`src/rtl/register_status_table_if.sv`:
```
// Issue, lookup, CDB and flush signals between the issue stage and the register status table.
// The table sits on the slave modport.
interface register_status_table_if #(
  parameter int NUM_REGS = 8,
  parameter int REG_AW   = 3,
  parameter int DATA_W   = 16,
  parameter int TAG_W    = 3
);
  logic                Issue_valid;
  logic [REG_AW-1:0]   Issue_rd;
  logic [TAG_W-1:0]    Issue_tag;
  logic [REG_AW-1:0]   Issue_rs;
  logic [REG_AW-1:0]   Issue_rt;
  logic [TAG_W-1:0]    Rs_Qj;
  logic [TAG_W-1:0]    Rs_Qk;
  logic [DATA_W-1:0]   Rs_Vj;
  logic [DATA_W-1:0]   Rs_Vk;
  logic                CDB_valid;
  logic [TAG_W-1:0]    CDB_tag;
  logic [DATA_W-1:0]   CDB_data;
  logic                Flush;
  logic [NUM_REGS-1:0] Busy_mask;

  modport master (
    output Issue_valid, Issue_rd, Issue_tag, Issue_rs, Issue_rt,
    output CDB_valid, CDB_tag, CDB_data, Flush,
    input  Rs_Qj, Rs_Qk, Rs_Vj, Rs_Vk, Busy_mask
  );

  modport slave (
    input  Issue_valid, Issue_rd, Issue_tag, Issue_rs, Issue_rt,
    input  CDB_valid, CDB_tag, CDB_data, Flush,
    output Rs_Qj, Rs_Qk, Rs_Vj, Rs_Vk, Busy_mask
  );
endinterface

```
`src/rtl/register_status_table.sv`:
```
// Tomasulo register status table: per-register producer tag (Qi) and committed data,
// with tag renaming at issue, tag-matched CDB write-back, flush and two bypassed lookup ports.
module register_status_table #(
  parameter int NUM_REGS = 8,
  parameter int REG_AW   = 3,
  parameter int DATA_W   = 16,
  parameter int TAG_W    = 3,
  parameter logic [DATA_W-1:0] RESET_DATA = DATA_W'(1)
) (
  input logic                    Clock,
  input logic                    Reset,
  register_status_table_if.slave bus
);
  logic [TAG_W-1:0]    qi     [NUM_REGS];
  logic [DATA_W-1:0]   data_q [NUM_REGS];
  logic                cdb_ok;
  logic                issue_ok;
  logic [NUM_REGS-1:0] cdb_hit;
  logic [NUM_REGS-1:0] issue_hit;
  logic [NUM_REGS-1:0] busy;
  logic [TAG_W-1:0]    qj, qk;
  logic [DATA_W-1:0]   vj, vk;

  function automatic logic in_range(input logic [REG_AW-1:0] idx);
    return {1'b0, idx} < (REG_AW+1)'(NUM_REGS);
  endfunction

  assign cdb_ok   = bus.CDB_valid && (bus.CDB_tag != '0);
  assign issue_ok = bus.Issue_valid && (bus.Issue_tag != '0) && !bus.Flush &&
                    in_range(bus.Issue_rd);

  always_comb begin
    cdb_hit   = '0;
    issue_hit = '0;
    busy      = '0;
    for (int i = 0; i < NUM_REGS; i++) begin
      cdb_hit[i]   = cdb_ok && (qi[i] == bus.CDB_tag);
      issue_hit[i] = issue_ok && (bus.Issue_rd == REG_AW'(i));
      busy[i]      = (qi[i] != '0);
    end
  end

  // A same-cycle rename beats the CDB clear: the newer producer owns the tag.
  always_ff @(posedge Clock or negedge Reset) begin
    if (!Reset) begin
      for (int i = 0; i < NUM_REGS; i++) begin
        qi[i]     <= '0;
        data_q[i] <= RESET_DATA;
      end
    end else begin
      for (int i = 0; i < NUM_REGS; i++) begin
        if (cdb_hit[i])
          data_q[i] <= bus.CDB_data;
        if (issue_hit[i])
          qi[i] <= bus.Issue_tag;
        else if (bus.Flush || cdb_hit[i])
          qi[i] <= '0;
      end
    end
  end

  // Lookups read pre-edge state; a matching CDB broadcast is forwarded directly.
  always_comb begin
    qj = '0;
    vj = '0;
    qk = '0;
    vk = '0;
    for (int i = 0; i < NUM_REGS; i++) begin
      if (bus.Issue_rs == REG_AW'(i)) begin
        qj = qi[i];
        vj = data_q[i];
      end
      if (bus.Issue_rt == REG_AW'(i)) begin
        qk = qi[i];
        vk = data_q[i];
      end
    end
    if (cdb_ok && (qj == bus.CDB_tag)) begin
      qj = '0;
      vj = bus.CDB_data;
    end
    if (cdb_ok && (qk == bus.CDB_tag)) begin
      qk = '0;
      vk = bus.CDB_data;
    end
  end

  assign bus.Rs_Qj     = qj;
  assign bus.Rs_Vj     = vj;
  assign bus.Rs_Qk     = qk;
  assign bus.Rs_Vk     = vk;
  assign bus.Busy_mask = busy;
endmodule

```
`src/flat_wrapper.sv`:
```
// flat-port wrapper written by rule: the top's interface ports become plain ports
module register_status_table_flat 
#(
  parameter int NUM_REGS = 8,
  parameter int REG_AW   = 3,
  parameter int DATA_W   = 16,
  parameter int TAG_W    = 3,
  parameter logic [DATA_W-1:0] RESET_DATA = DATA_W'(1)
)
  (Clock, Reset, bus_Issue_valid, bus_Issue_rd, bus_Issue_tag, bus_Issue_rs, bus_Issue_rt, bus_CDB_valid, bus_CDB_tag, bus_CDB_data, bus_Flush, bus_Rs_Qj, bus_Rs_Qk, bus_Rs_Vj, bus_Rs_Vk, bus_Busy_mask);
  register_status_table_if #(.NUM_REGS(NUM_REGS), .REG_AW(REG_AW), .DATA_W(DATA_W), .TAG_W(TAG_W)) bus_i ();
  input logic Clock;
  input logic Reset;
  input wire logic [$bits(bus_i.Issue_valid)-1:0] bus_Issue_valid;
  input wire logic [$bits(bus_i.Issue_rd)-1:0] bus_Issue_rd;
  input wire logic [$bits(bus_i.Issue_tag)-1:0] bus_Issue_tag;
  input wire logic [$bits(bus_i.Issue_rs)-1:0] bus_Issue_rs;
  input wire logic [$bits(bus_i.Issue_rt)-1:0] bus_Issue_rt;
  input wire logic [$bits(bus_i.CDB_valid)-1:0] bus_CDB_valid;
  input wire logic [$bits(bus_i.CDB_tag)-1:0] bus_CDB_tag;
  input wire logic [$bits(bus_i.CDB_data)-1:0] bus_CDB_data;
  input wire logic [$bits(bus_i.Flush)-1:0] bus_Flush;
  output wire logic [$bits(bus_i.Rs_Qj)-1:0] bus_Rs_Qj;
  output wire logic [$bits(bus_i.Rs_Qk)-1:0] bus_Rs_Qk;
  output wire logic [$bits(bus_i.Rs_Vj)-1:0] bus_Rs_Vj;
  output wire logic [$bits(bus_i.Rs_Vk)-1:0] bus_Rs_Vk;
  output wire logic [$bits(bus_i.Busy_mask)-1:0] bus_Busy_mask;
  assign bus_i.Issue_valid = bus_Issue_valid;
  assign bus_i.Issue_rd = bus_Issue_rd;
  assign bus_i.Issue_tag = bus_Issue_tag;
  assign bus_i.Issue_rs = bus_Issue_rs;
  assign bus_i.Issue_rt = bus_Issue_rt;
  assign bus_i.CDB_valid = bus_CDB_valid;
  assign bus_i.CDB_tag = bus_CDB_tag;
  assign bus_i.CDB_data = bus_CDB_data;
  assign bus_i.Flush = bus_Flush;
  assign bus_Rs_Qj = bus_i.Rs_Qj;
  assign bus_Rs_Qk = bus_i.Rs_Qk;
  assign bus_Rs_Vj = bus_i.Rs_Vj;
  assign bus_Rs_Vk = bus_i.Rs_Vk;
  assign bus_Busy_mask = bus_i.Busy_mask;
  register_status_table #(.NUM_REGS(NUM_REGS), .REG_AW(REG_AW), .DATA_W(DATA_W), .TAG_W(TAG_W), .RESET_DATA(RESET_DATA)) u_core (.Clock(Clock), .Reset(Reset), .bus(bus_i));
endmodule
```
`config.mk`:
```
export PLATFORM = asap7
export DESIGN_NAME = register_status_table_flat
export DESIGN_NICKNAME = d
export VERILOG_FILES = /design/src/rtl/register_status_table_if.sv /design/src/rtl/register_status_table.sv /design/src/flat_wrapper.sv
export SDC_FILE = /design/constraint.sdc
export NUM_CORES = 1
export LEC_CHECK = 0
export ABC_AREA = 1
export BUFFER_PORTS_ARGS = -buffer_cell BUFx2_ASAP7_75t_R
export CORE_ASPECT_RATIO = 1.4
export CORE_MARGIN = 1
export CORE_UTILIZATION = 26
export CORNER = WC
export DETAILED_ROUTE_END_ITERATION = 8
export HOLD_SLACK_MARGIN = 2.0
export PLACE_DENSITY = 0.4
export RECOVER_POWER = 25
export SYNTH_ARGS = -nofsm -noshare
export SYNTH_HDL_FRONTEND = slang
export SYNTH_SLANG_ARGS = --single-unit
export TNS_END_PERCENT = 30
```
`constraint.sdc`:
```
# times in ps, capacitances in fF
create_clock -name Clock -period 960 [get_ports Clock]
set_clock_uncertainty 20 [all_clocks]
set_input_delay 96 -clock Clock [delete_from_list [all_inputs] [get_ports Clock]]
set_output_delay 96 -clock Clock [all_outputs]
set_load 1 [all_outputs]
```
After elaboration in Yosys (flattened, before gate mapping). Index checks and enable logic that the tools add are counted.

Equality and inequality tests: 31. Muxes and demuxes: 52. Reduce and logical (&&, ||, !) cells: 51.

Operators by type and width (count): 2-to-1 mux 16 bit (18); 2-to-1 mux 3 bit (34); equality test 3 bit (second input constant) (12); equality test 3 bit (10); nonzero test 3 bit (10); logical AND 1 bit (21); equality test 3 x 2 -> 1 bit (second input constant) (6); nonzero test 2 bit (8); equality test 3 x 1 -> 1 bit (second input constant) (3); zero test 3 bit (3); logical OR 1 bit (8); zero test 1 bit (1).

Bits in registers: 152. Input port bits: 36. Output and inout port bits: 46. Logic and storage cells: 150.

Longest topological paths before layout. Gate-level depths: netlist (run 1).

Word-level depth: 12. Gate-level depth with buffers: 13. Gate-level depth less buffers: 11.

Worst setup path after synthesis (run 1). OpenSTA, ideal clock, no wires.

Kind: input -> output. Start: input port bus_Issue_rs[2]. End: output port bus_Rs_Vj[14]. Arrival: 472.1 ps. Data required time: 844.0 ps. Path slack: 371.9 ps. Stages on the path: 12. Path buffers: 3. Path through: BUFx4f > INVx4 > BUFx6f > NAND3x1 > NAND2x1 > INVx1 > NAND2x1 > OAI21x1 > NAND3x1 > BUFx4f > OAI21x1 > OAI21x1.

Cells in the longest elaborated chain, start to end: 12. Elaborated cells on any way between the ends: 27. Classes of those cells: eq/ne (8); mux (17); reduce/logical (2).

RTL lines: from (decl) (line flat_wrapper.sv:17) `input wire logic [$bits(bus_i.Issue_rs)-1:0] bus_Issue_rs;`; zero test 3 bit (line register_status_table.sv:69) `if (bus.Issue_rs == REG_AW'(i)) begin`; 2-to-1 mux 3 bit (8 in a row) (line register_status_table.sv:69); equality test 3 bit (line register_status_table.sv:78) `if (cdb_ok && (qj == bus.CDB_tag)) begin`; logical AND 1 bit (line register_status_table.sv:78); 2-to-1 mux 16 bit (*) (line register_status_table.sv:78); to (decl) (line flat_wrapper.sv:25) `output wire logic [$bits(bus_i.Rs_Vj)-1:0] bus_Rs_Vj;`.

Mark *: on every way between the ends. The rest lies on a longest branch, timed or not.

Worst setup path in the final report (run 1).
Start: input port bus_Issue_rs[2]. End: output port bus_Rs_Qj[1].

Cells in the longest elaborated chain, start to end: 12. Elaborated cells on any way between the ends: 19. Classes of those cells: eq/ne (8); mux (9); reduce/logical (2).

RTL lines: zero test 3 bit (line register_status_table.sv:69); 2-to-1 mux 3 bit (7 in a row) (line register_status_table.sv:69); 2-to-1 mux 3 bit (*) (line register_status_table.sv:69); equality test 3 bit (line register_status_table.sv:78); logical AND 1 bit (line register_status_table.sv:78); 2-to-1 mux 3 bit (*) (line register_status_table.sv:78); to (decl) (line flat_wrapper.sv:23) `output wire logic [$bits(bus_i.Rs_Qj)-1:0] bus_Rs_Qj;`.

Marked as above.

==> metrics.cfg, run 1 <==
[run_status]
status = finished, violations left
violations = slew limit

[final_layout]
final_layout_size_suffix_gt1_frac = 0.199
n_antenna_cell = 0
final_area_um2 = 189
instances_no_fill = 1724
nets = 1529
post-route-util = 0.298
final.fill_count = 3073
area_delta_synth_final_pct = 13.4

[yosys]
yosys_warnings = 1
ys_async_sr_fraction = 1.00
syn_area_um2 = 166
yosys.area.top_type_share = 0.346
ys_types = 34
synth_area_leaders = DFFASRHQNx1, NAND2x1, NOR2x1, OAI21x1, OA21x2
ys.flop_type = DFFASRHQNx1
yosysTopAreaCell = DFFASRHQNx1
ys_seq_elements = 152
syn_avg_cell_area_um2 = 0.130
syn_inst = 1280
yosysSeqAreaShare = 0.346

[route]
num_vias = 12100
dr.pass1.iters = 4
via_per_inst = 7.05
dr_wl_m4_um = 202
top_layer = M5
wl_mm = 5.35
drc_errors = 0
drt_iter0_drc = 178
ant_nets = 0
wl_m2_mm = 1.87
m3WireLength_mm = 3.19
avgRoutedWirePerCell_um = 3.10

[clock_tree]
cts_root_buffer = BUFx8
clk_latency_ps = 123
cts.clk_slew.worst_paths_ps = 19
cts_setup_buffers = 0
numClockSinks = 152
cts_tree = built
cts-htree-levels = 4
clock_path_buffers = 2
numCtsBuffers = 17

[worst_setup_path]
crit_type = primary input to output pin
cp.required_ps = 844
endpoint_kind = output pin
cp_slowest_cell = BUFx2
worstPathArrival_ps = 706
start_kind = primary input
critPathMaxFanout = 17
cp_cell_sequence = BUFx2 -> INVx4 -> NAND2x2 -> NOR2x1 -> NOR2x1 -> NAND2x1 -> OAI21x1 -> INVx1 -> OAI21x1 -> BUFx2 -> NOR2x1 -> AOI21x1 -> BUFx2
slowest_delay_ps = 87

[floorplanning]
start_util = 0.263
ioPinCount = 82
die_area_um2 = 747
fp.dieW_um = 23.4
die_h_um = 31.9
rows = 110
core_um2 = 634

[sta]
worst_pin_slew_ps = 496
rsz0062_at_grt = false
hold_viol_final = 0
layout_min_cycle_time_ps = 822
slew_viol_final = 120
tns_ps = 0
maxSlewHeadroom = -0.549
finalSetupViolations = 0
period_share = 0.856
fmax_mhz = 1220

[pwr]
p_leak_nw = 1830
power_density_mw_per_mm2 = 2850
irDropWorstVdd_mv = 1.46
p_total_mw = 0.537

[place]
place.gp.congestion = 0.558
placed_area_um2 = 181
dp_cells = 1676
port_buffers = 81
dp_hpwl_mm = 4.07

[job]
drv_cap = 0

[global_routing]
gr-usage-all-layers = 0.0867
grt_pass1_wl_mm = 7.60
grt_pass1_vias = 11200
gr-total-overflow = 0
grt_start_max_net_pins = 66

[worst_hold_path]
hold_path_class = primary input to register

==> cell usage after synthesis (9+ instances only) <==
cell         number
NAND2x1         210
NOR2x1          198
DFFASRHQNx1     152
INVx1           126
OAI21x1         104
OA21x2           97
AO21x1           59
BUFx2            58
NAND3x1          52
OAI22x1          42
OR3x1            38
AO22x1           22
AOI22x1          19
OA22x2           15
AND3x1           12
BUFx3            11
AND2x2            9
==> cell type report <==
class | count | area (um^2) | share of cell area
multi-input cells | 914 | 95.8 | 0.508
flip-flops and latches | 152 | 57.6 | 0.305
repair buffers | 124 | 9.24 | 0.0490
tie cells | 152 | 6.65 | 0.0352
well taps | 220 | 6.42 | 0.0340
clock buffers | 22 | 6.17 | 0.0327
inverters | 132 | 5.99 | 0.0318
clock inverters | 8 | 0.758 | 0.00402
==> final timing paths <==
kind,from,to,cells past startpoint,slack [ps]
setup / recovery,bus_Issue_rs[2],bus_Rs_Qj[1],13,138
hold / removal,bus_CDB_data[10],u_core.data_q[122],2,17
setup reg to reg,u_core.qi[18],u_core.data_q[108],6,379
hold reg to reg,u_core.qi[0],u_core.qi[0],1,70
max in group asynchronous,Reset,u_core.data_q[0],4,339
min in group asynchronous,Reset,u_core.data_q[42],3,97
==> kinds of logic after synthesis <==
group,share of synthesized area
AND/OR/NAND/NOR,0.324
AO/OA/AOI/OAI,0.252
buffers and inverters,0.0779
flip-flops,0.346
other,0.000263
==> report_power, final <==
part           internal [mW]  switching, mW  leakage (nW)  total (mW)
Sequential             0.167         0.0310           366       0.199
Combinational         0.0694         0.0873          1310       0.158
Clock                  0.111         0.0693           146       0.181
Total                  0.348          0.188          1830       0.537
==> stage by stage <==
step	setup WS (ps)	hold WS [ps]
after floorplan	372	33.2
after global placement	147	68.1
after detailed placement	148	69.2
after CTS	145	3.05
after global routing	118	11.0
final	138	17.2
==> per-layer routing <==
layer  vias to the layer above  global-route usage
M1                        4496                   -
M2                        7236               0.165
M3                         355               0.213
M4                          59              0.0199
M5                           0              0.0147
M6                           0                   0
M7                           -                   0
==> cell usage in the layout, fill, tap and decap left out, types with 5 or more instances in the layout <==
cell type,n
OR4x1,8
AND2x2,9
AOI22x1,19
NAND2x1,210
INVx4,5
NOR2x2,6
OR3x1,38
OA21x2,97
BUFx3,6
OAI22x1,42
OA22x2,15
AO22x1,22
NAND2x2,5
AO21x1,59
OAI21x1,104
TIEHIx1,152
AOI21x1,6
BUFx16f,16
NAND3x1,52
INVx1,126
AND3x1,12
BUFx2,117
DFFASRHQNx1,152
NOR2x1,198
==> sequential cells by signal (all words and copies together) (netlist names) <==
name           cells
u_core.qi         24
u_core.data_q    128
==> critical path: cells and delay by family <==
family / cells / cell delay, ps
AO/OA/AOI/OAI: 3 / 79
buffers and inverters: 5 / 280
AND/OR/NAND/NOR: 5 / 239
==> timing repair <==
| item | in CTS | in global routing |
|---|---|---|
| hold buffers | 11 | 7 |
| resized for setup | 0 | 0 |
| hold endpoints to repair | 76 | 26 |
Note: power is estimated with default switching activity, not from simulation.
==> run 2, diff against run 1 <==
- CAP_MARGIN: default -> 10
- CORE_MARGIN: 1 -> 2.5
==> run 2 against run 1 <==
The flow still finishes with violations (slew limit). Total power up 0.22%. Via count is essentially flat. Design area is 0.54% higher. Cell count increased by 0.29%.
==> metrics.cfg, run 2 (same netlist as run 1, synthesis figures left out) <==
[run_status]
status = finished, violations left
violations = slew limit

[final_layout]
layout_common_cells = NAND2x1, NOR2x1, DFFASRHQNx1, TIEHIx1, INVx1
largest_register_ffs = 128  ; unchanged
instances_no_fill = 1729  ; +0.29%
largestRegisters = u_core.data_q (128), u_core.qi (24)
nets = 1532  ; +0.20%
post-route-util = 0.299  ; +0.00161
n_antenna_cell = 0  ; unchanged
final_common_cell = NAND2x1
area_delta_synth_final_pct = 14.0
largest_register = u_core.data_q
final.fill_count = 3091  ; +0.59%
final_layout_size_suffix_gt1_frac = 0.201  ; +0.00265

[place]
place.gp.congestion = 0.581  ; +4.0%
port_buffers = 81  ; unchanged
dp_hpwl_mm = 4.20  ; +3.1%
dp_cells = 1679  ; +0.18%

[floorplanning]
core_um2 = 634  ; unchanged
start_util = 0.263  ; unchanged
rows = 110  ; unchanged
die_area_um2 = 922  ; +23%
die_h_um = 34.9  ; +9.4%
fp.dieW_um = 26.4  ; +13%
ioPinCount = 82  ; unchanged

[global_routing]
grt_pass1_vias = 11200  ; -0.26%
gr-total-overflow = 0  ; unchanged
grt_start_max_net_pins = 66  ; unchanged
grt_pass1_wl_mm = 7.72  ; +1.7%
gr-usage-all-layers = 0.0711  ; -0.0156

[clock_tree]
cts_root_buffer = BUFx8
cts_tree = built
numClockSinks = 152  ; unchanged
cts-htree-levels = 4  ; unchanged
cts.clk_slew.worst_paths_ps = 20  ; about the same
cts_setup_buffers = 0  ; unchanged
clock_path_buffers = 2  ; unchanged
numCtsBuffers = 17  ; unchanged
clk_latency_ps = 122  ; about the same

[sta]
hold_viol_final = 0  ; unchanged
layout_min_cycle_time_ps = 815  ; -6.73 ps
tns_ps = 0  ; unchanged
maxSlewHeadroom = -0.630  ; -0.0816
finalSetupViolations = 0  ; unchanged
worst_pin_slew_ps = 522  ; +26.1 ps
rsz0062_at_grt = false
period_share = 0.849  ; -0.00701
fmax_mhz = 1230  ; +0.83%
slew_viol_final = 118  ; -1.7%

[worst_setup_path]
worstPathArrival_ps = 699  ; -7 ps
r2r_end = u_core.data_q[82]
reg2reg_depth = 6  ; unchanged
crit_end = bus_Rs_Qj[0]
start_kind = primary input
r2r_slack_ps = 378  ; about the same
critPathMaxFanout = 17  ; unchanged
endpoint_kind = output pin
slowest_delay_ps = 89  ; +2 ps
cp_cell_sequence = BUFx2 -> INVx4 -> NAND2x2 -> NOR2x1 -> NOR2x1 -> NAND2x1 -> OAI21x1 -> INVx1 -> OAI21x1 -> BUFx2 -> NOR2x1 -> AOI21x1 -> BUFx2
cp_slowest_cell = BUFx2
cp.required_ps = 844  ; about the same
timing.rr.start = u_core.qi[15]
crit_type = primary input to output pin
crit_start = bus_Issue_rs[2]

[pwr]
p_total_mw = 0.538  ; +0.22%
irDropWorstVdd_mv = 1.58  ; +8.2%
power_density_mw_per_mm2 = 2840  ; -0.32%
p_leak_nw = 1830  ; about the same

[worst_hold_path]
hold_path_class = primary input to register

[route]
wl_mm = 5.47  ; +2.2%
via_per_inst = 7.02  ; -0.32%
drc_errors = 0  ; unchanged
dr.pass1.iters = 3  ; -1
num_vias = 12100  ; -0.033%
ant_nets = 0  ; unchanged
avgRoutedWirePerCell_um = 3.16  ; +1.9%
drt_iter0_drc = 197  ; +11%

[job]
drv_cap = 0  ; unchanged

## run 2: repair_timing
action / in CTS / in global routing
hold buffers: 13 / 5
hold endpoints to repair: 89 / 11
setup endpoints to repair: 0 / 0
gates resized for setup: 0 / 0
## run 2: area by class of cell
type / instances / area [um^2] / area share
clock buffers: 19 / 5.58 / 0.0294
clock inverters: 13 / 2.20 / 0.0116
inverters: 132 / 5.99 / 0.0316
multi-input cells: 914 / 95.8 / 0.505
flip-flops and latches: 152 / 57.6 / 0.304
well taps: 220 / 6.42 / 0.0338
tie cells: 152 / 6.65 / 0.0351
repair buffers: 127 / 9.40 / 0.0496
## run 2: routing by layer
metal  routed length, um  vias up  global-route usage
M1                     -     4504                   -
M2                  1920     7233               0.133
M3                  3190      345               0.171
M4                   282       60              0.0237
M5                    79        0              0.0109
M6                     0        0                   0
M7                     0        -                   0
## run 2: worst max-delay path: cells and delay by family
family                 cells  cell delay, ps
AND/OR/NAND/NOR            5             236
AO/OA/AOI/OAI              3              75
buffers and inverters      5             283
## run 2: where the power goes
group          switching [mW]  internal [mW]
Clock                  0.0757          0.105
Combinational          0.0883         0.0694
Sequential             0.0313          0.167
Total                   0.195          0.341
## run 2: worst min path at each step
stage,startpoint,end,cells past startpoint
2_1_floorplan,Reset,u_core.data_q[0],0
3_3_place_gp,u_core.qi[2],u_core.qi[2],1
3_5_place_dp,u_core.qi[21],u_core.qi[21],1
4_1_cts,bus_CDB_data[13],u_core.data_q[93],2
5_1_grt,bus_CDB_data[10],u_core.data_q[58],2
6_report,bus_CDB_data[10],u_core.data_q[58],2
## run 2: through the flow
stage          setup slack (ps)  hold slack (ps)  instance area [um^2]
6_report                    145             15.9                   190
5_1_grt                     114             8.32                   190
4_1_cts                     139             2.17                   189
3_5_place_dp                145             69.9                   181
3_3_place_gp                148             70.5                   181
2_1_floorplan               372             33.2                   173
==> run 3, diff against run 2 <==
- clock period: 960 -> 815 ps (I/O delays scaled with it)
==> run 3 against run 2 <==
The run still ends with slew limit unresolved. Clock-buffer cell count rose by 5. Global-route usage rose by 0.083 points. Utilization about the same. Sequential power up 17%. Combinational power rose by 18%. First-iteration DRC count fell by 18%. Cell count up 0.35%. Critical endpoint is now bus_Rs_Vk[5].
==> metrics.cfg, run 3 (same netlist as run 1, synthesis figures left out) <==
[run_status]
status = finished, violations left
violations = slew limit

[clock_tree]
cts_tree = built
clk_latency_ps = 121  ; about the same
cts_setup_buffers = 0  ; unchanged
cts-htree-levels = 4  ; unchanged
cts.clk_slew.worst_paths_ps = 19  ; about the same
cts_root_buffer = BUFx8
numClockSinks = 152  ; unchanged
clock_path_buffers = 2  ; unchanged
numCtsBuffers = 17  ; unchanged

[sta]
period_share = 0.945
worst_pin_slew_ps = 524  ; +2.54 ps
fmax_mhz = 1300
rsz0062_at_grt = false
finalSetupViolations = 0  ; unchanged
tns_ps = 0  ; unchanged
maxSlewHeadroom = -0.638  ; -0.00792
holdWs_ps = 8.75  ; -7.19 ps
layout_min_cycle_time_ps = 771
hold_viol_final = 0  ; unchanged
slew_viol_final = 70  ; -41%

[place]
dp_hpwl_mm = 4.14  ; -1.5%
port_buffers = 81  ; unchanged
placed_area_um2 = 181  ; +0.41%
place.gp.congestion = 0.568  ; -2.2%

[worst_setup_path]
r2r_slack_ps = 268  ; -110 ps
cpMostUsedCell = OAI21x1
start_kind = register
cp.required_ps = 714  ; -130 ps
crit_type = register to output pin
cp_slowest_cell = DFFASRHQNx1
worstPathArrival_ps = 669  ; -30 ps
critPathMaxFanout = 16  ; -1
cp_cell_sequence = INVx1 -> NAND3x1 -> NAND2x1 -> NOR2x1 -> NAND2x1 -> AOI21x1 -> OAI21x1 -> BUFx2 -> OAI21x1 -> OAI21x1 -> BUFx2
slowest_delay_ps = 112  ; +24 ps
critical-path-top-delay-family = buffers and inverters
cp.buffers_inverters = 3  ; -2
endpoint_kind = output pin

[route]
via_per_inst = 7.12  ; +1.4%
drt_iter0_drc = 162  ; -18%
dr.pass1.iters = 4  ; +1
avgRoutedWirePerCell_um = 3.22  ; +2.0%
drc_errors = 0  ; unchanged
num_vias = 12400  ; +1.7%
ant_nets = 0  ; unchanged
wl_mm = 5.59  ; +2.3%

[floorplanning]
core_um2 = 634  ; unchanged
ioPinCount = 82  ; unchanged
start_util = 0.263  ; unchanged
die_area_um2 = 922  ; unchanged
fp.dieW_um = 26.4  ; unchanged
die_h_um = 34.9  ; unchanged
rows = 110  ; unchanged

[final_layout]
post-route-util = 0.299  ; about the same
final_common_cell = NAND2x1
largest_register_ffs = 128  ; unchanged
final_layout_size_suffix_gt1_frac = 0.205  ; +0.00316
area_delta_synth_final_pct = 14.0  ; about the same
n_antenna_cell = 0  ; unchanged
ff_latch_area_um2 = 57.6  ; unchanged
nets = 1539  ; +0.46%
final.fill_count = 3111  ; +0.65%
largestRegisters = u_core.data_q (128), u_core.qi (24)
layout_common_cells = NAND2x1, NOR2x1, DFFASRHQNx1, TIEHIx1, INVx1
largest_register = u_core.data_q
multiInputGateArea_um2 = 95.8  ; unchanged
final_area_um2 = 190  ; about the same

[global_routing]
grt_pass1_vias = 11200  ; +0.39%
grt_pass1_wl_mm = 7.80  ; +0.95%
gr-total-overflow = 0  ; unchanged
grt_start_max_net_pins = 70  ; +6.1%
gr-usage-all-layers = 0.0719  ; +0.000826

[pwr]
irDropWorstVdd_mv = 1.80  ; +14%
p_total_mw = 0.638  ; +19%
p_leak_nw = 1850  ; +1.1%
power_density_mw_per_mm2 = 3360  ; +18%

[job]
drv_cap = 0  ; unchanged

[worst_hold_path]
hold_path_class = primary input to register

## run 3: through the flow
stage | std cells | setup slack [ps]
3_5_place_dp | 1686 | 84.8
3_3_place_gp | 1686 | 91.0
6_report | 1735 | 44.4
2_1_floorplan | 1431 | 256
4_1_cts | 1734 | 25.8
5_1_grt | 1735 | 3.75
## run 3: timing repair
item                                    in CTS  in global routing
hold buffers                                17                  1
endpoints found under the setup margin       0                  1
endpoints found under the hold margin      106                  1
## run 3: worst paths after layout
check	start	endpoint	depth (start not counted)
max	u_core.qi[8]	bus_Rs_Vk[5]	11
min	bus_CDB_data[10]	u_core.data_q[74]	2
max reg2reg	u_core.qi[18]	u_core.data_q[106]	6
min reg2reg	u_core.qi[14]	u_core.qi[14]	1
max in group asynchronous	Reset	u_core.data_q[64]	4
min in group asynchronous	Reset	u_core.data_q[14]	4
## run 3: metal layers
layer / global-route usage / routed length, um / vias to the layer above / part of all wire
M1: - / - / 4517 / -
M2: 0.134 / 1940 / 7321 / 0.35
M3: 0.173 / 3230 / 449 / 0.58
M4: 0.0227 / 313 / 66 / 0.056
M5: 0.0126 / 108 / 0 / 0.019
M6: 0 / 0 / 0 / 0
M7: 0 / 0 / - / 0
## run 3: area by class of cell
cell class | instances | area share
Multi-Input combinational cell | 914 | 0.505
Sequential cell | 152 | 0.304
Timing Repair Buffer | 134 | 0.0534
Tie cell | 152 | 0.0350
Clock buffer | 24 | 0.0338
Tap cell | 220 | 0.0338
Inverter | 132 | 0.0316
Clock inverter | 7 | 0.00369
## run 3: worst register-to-register path, delay by kind of cell (launching register included)
| kind | cells | stage delay [ps] |
|---|---|---|
| DFF | 1 | 125 |
| buffers and inverters | 2 | 123 |
| AOI/OAI and AO/OA | 2 | 80 |
| and+or+nand+nor | 2 | 163 |
## run 3: report_power, final
| part | internal (mW) | switching [mW] |
|---|---|---|
| Clock | 0.134 | 0.0823 |
| Combinational | 0.0820 | 0.105 |
| Sequential | 0.197 | 0.0355 |
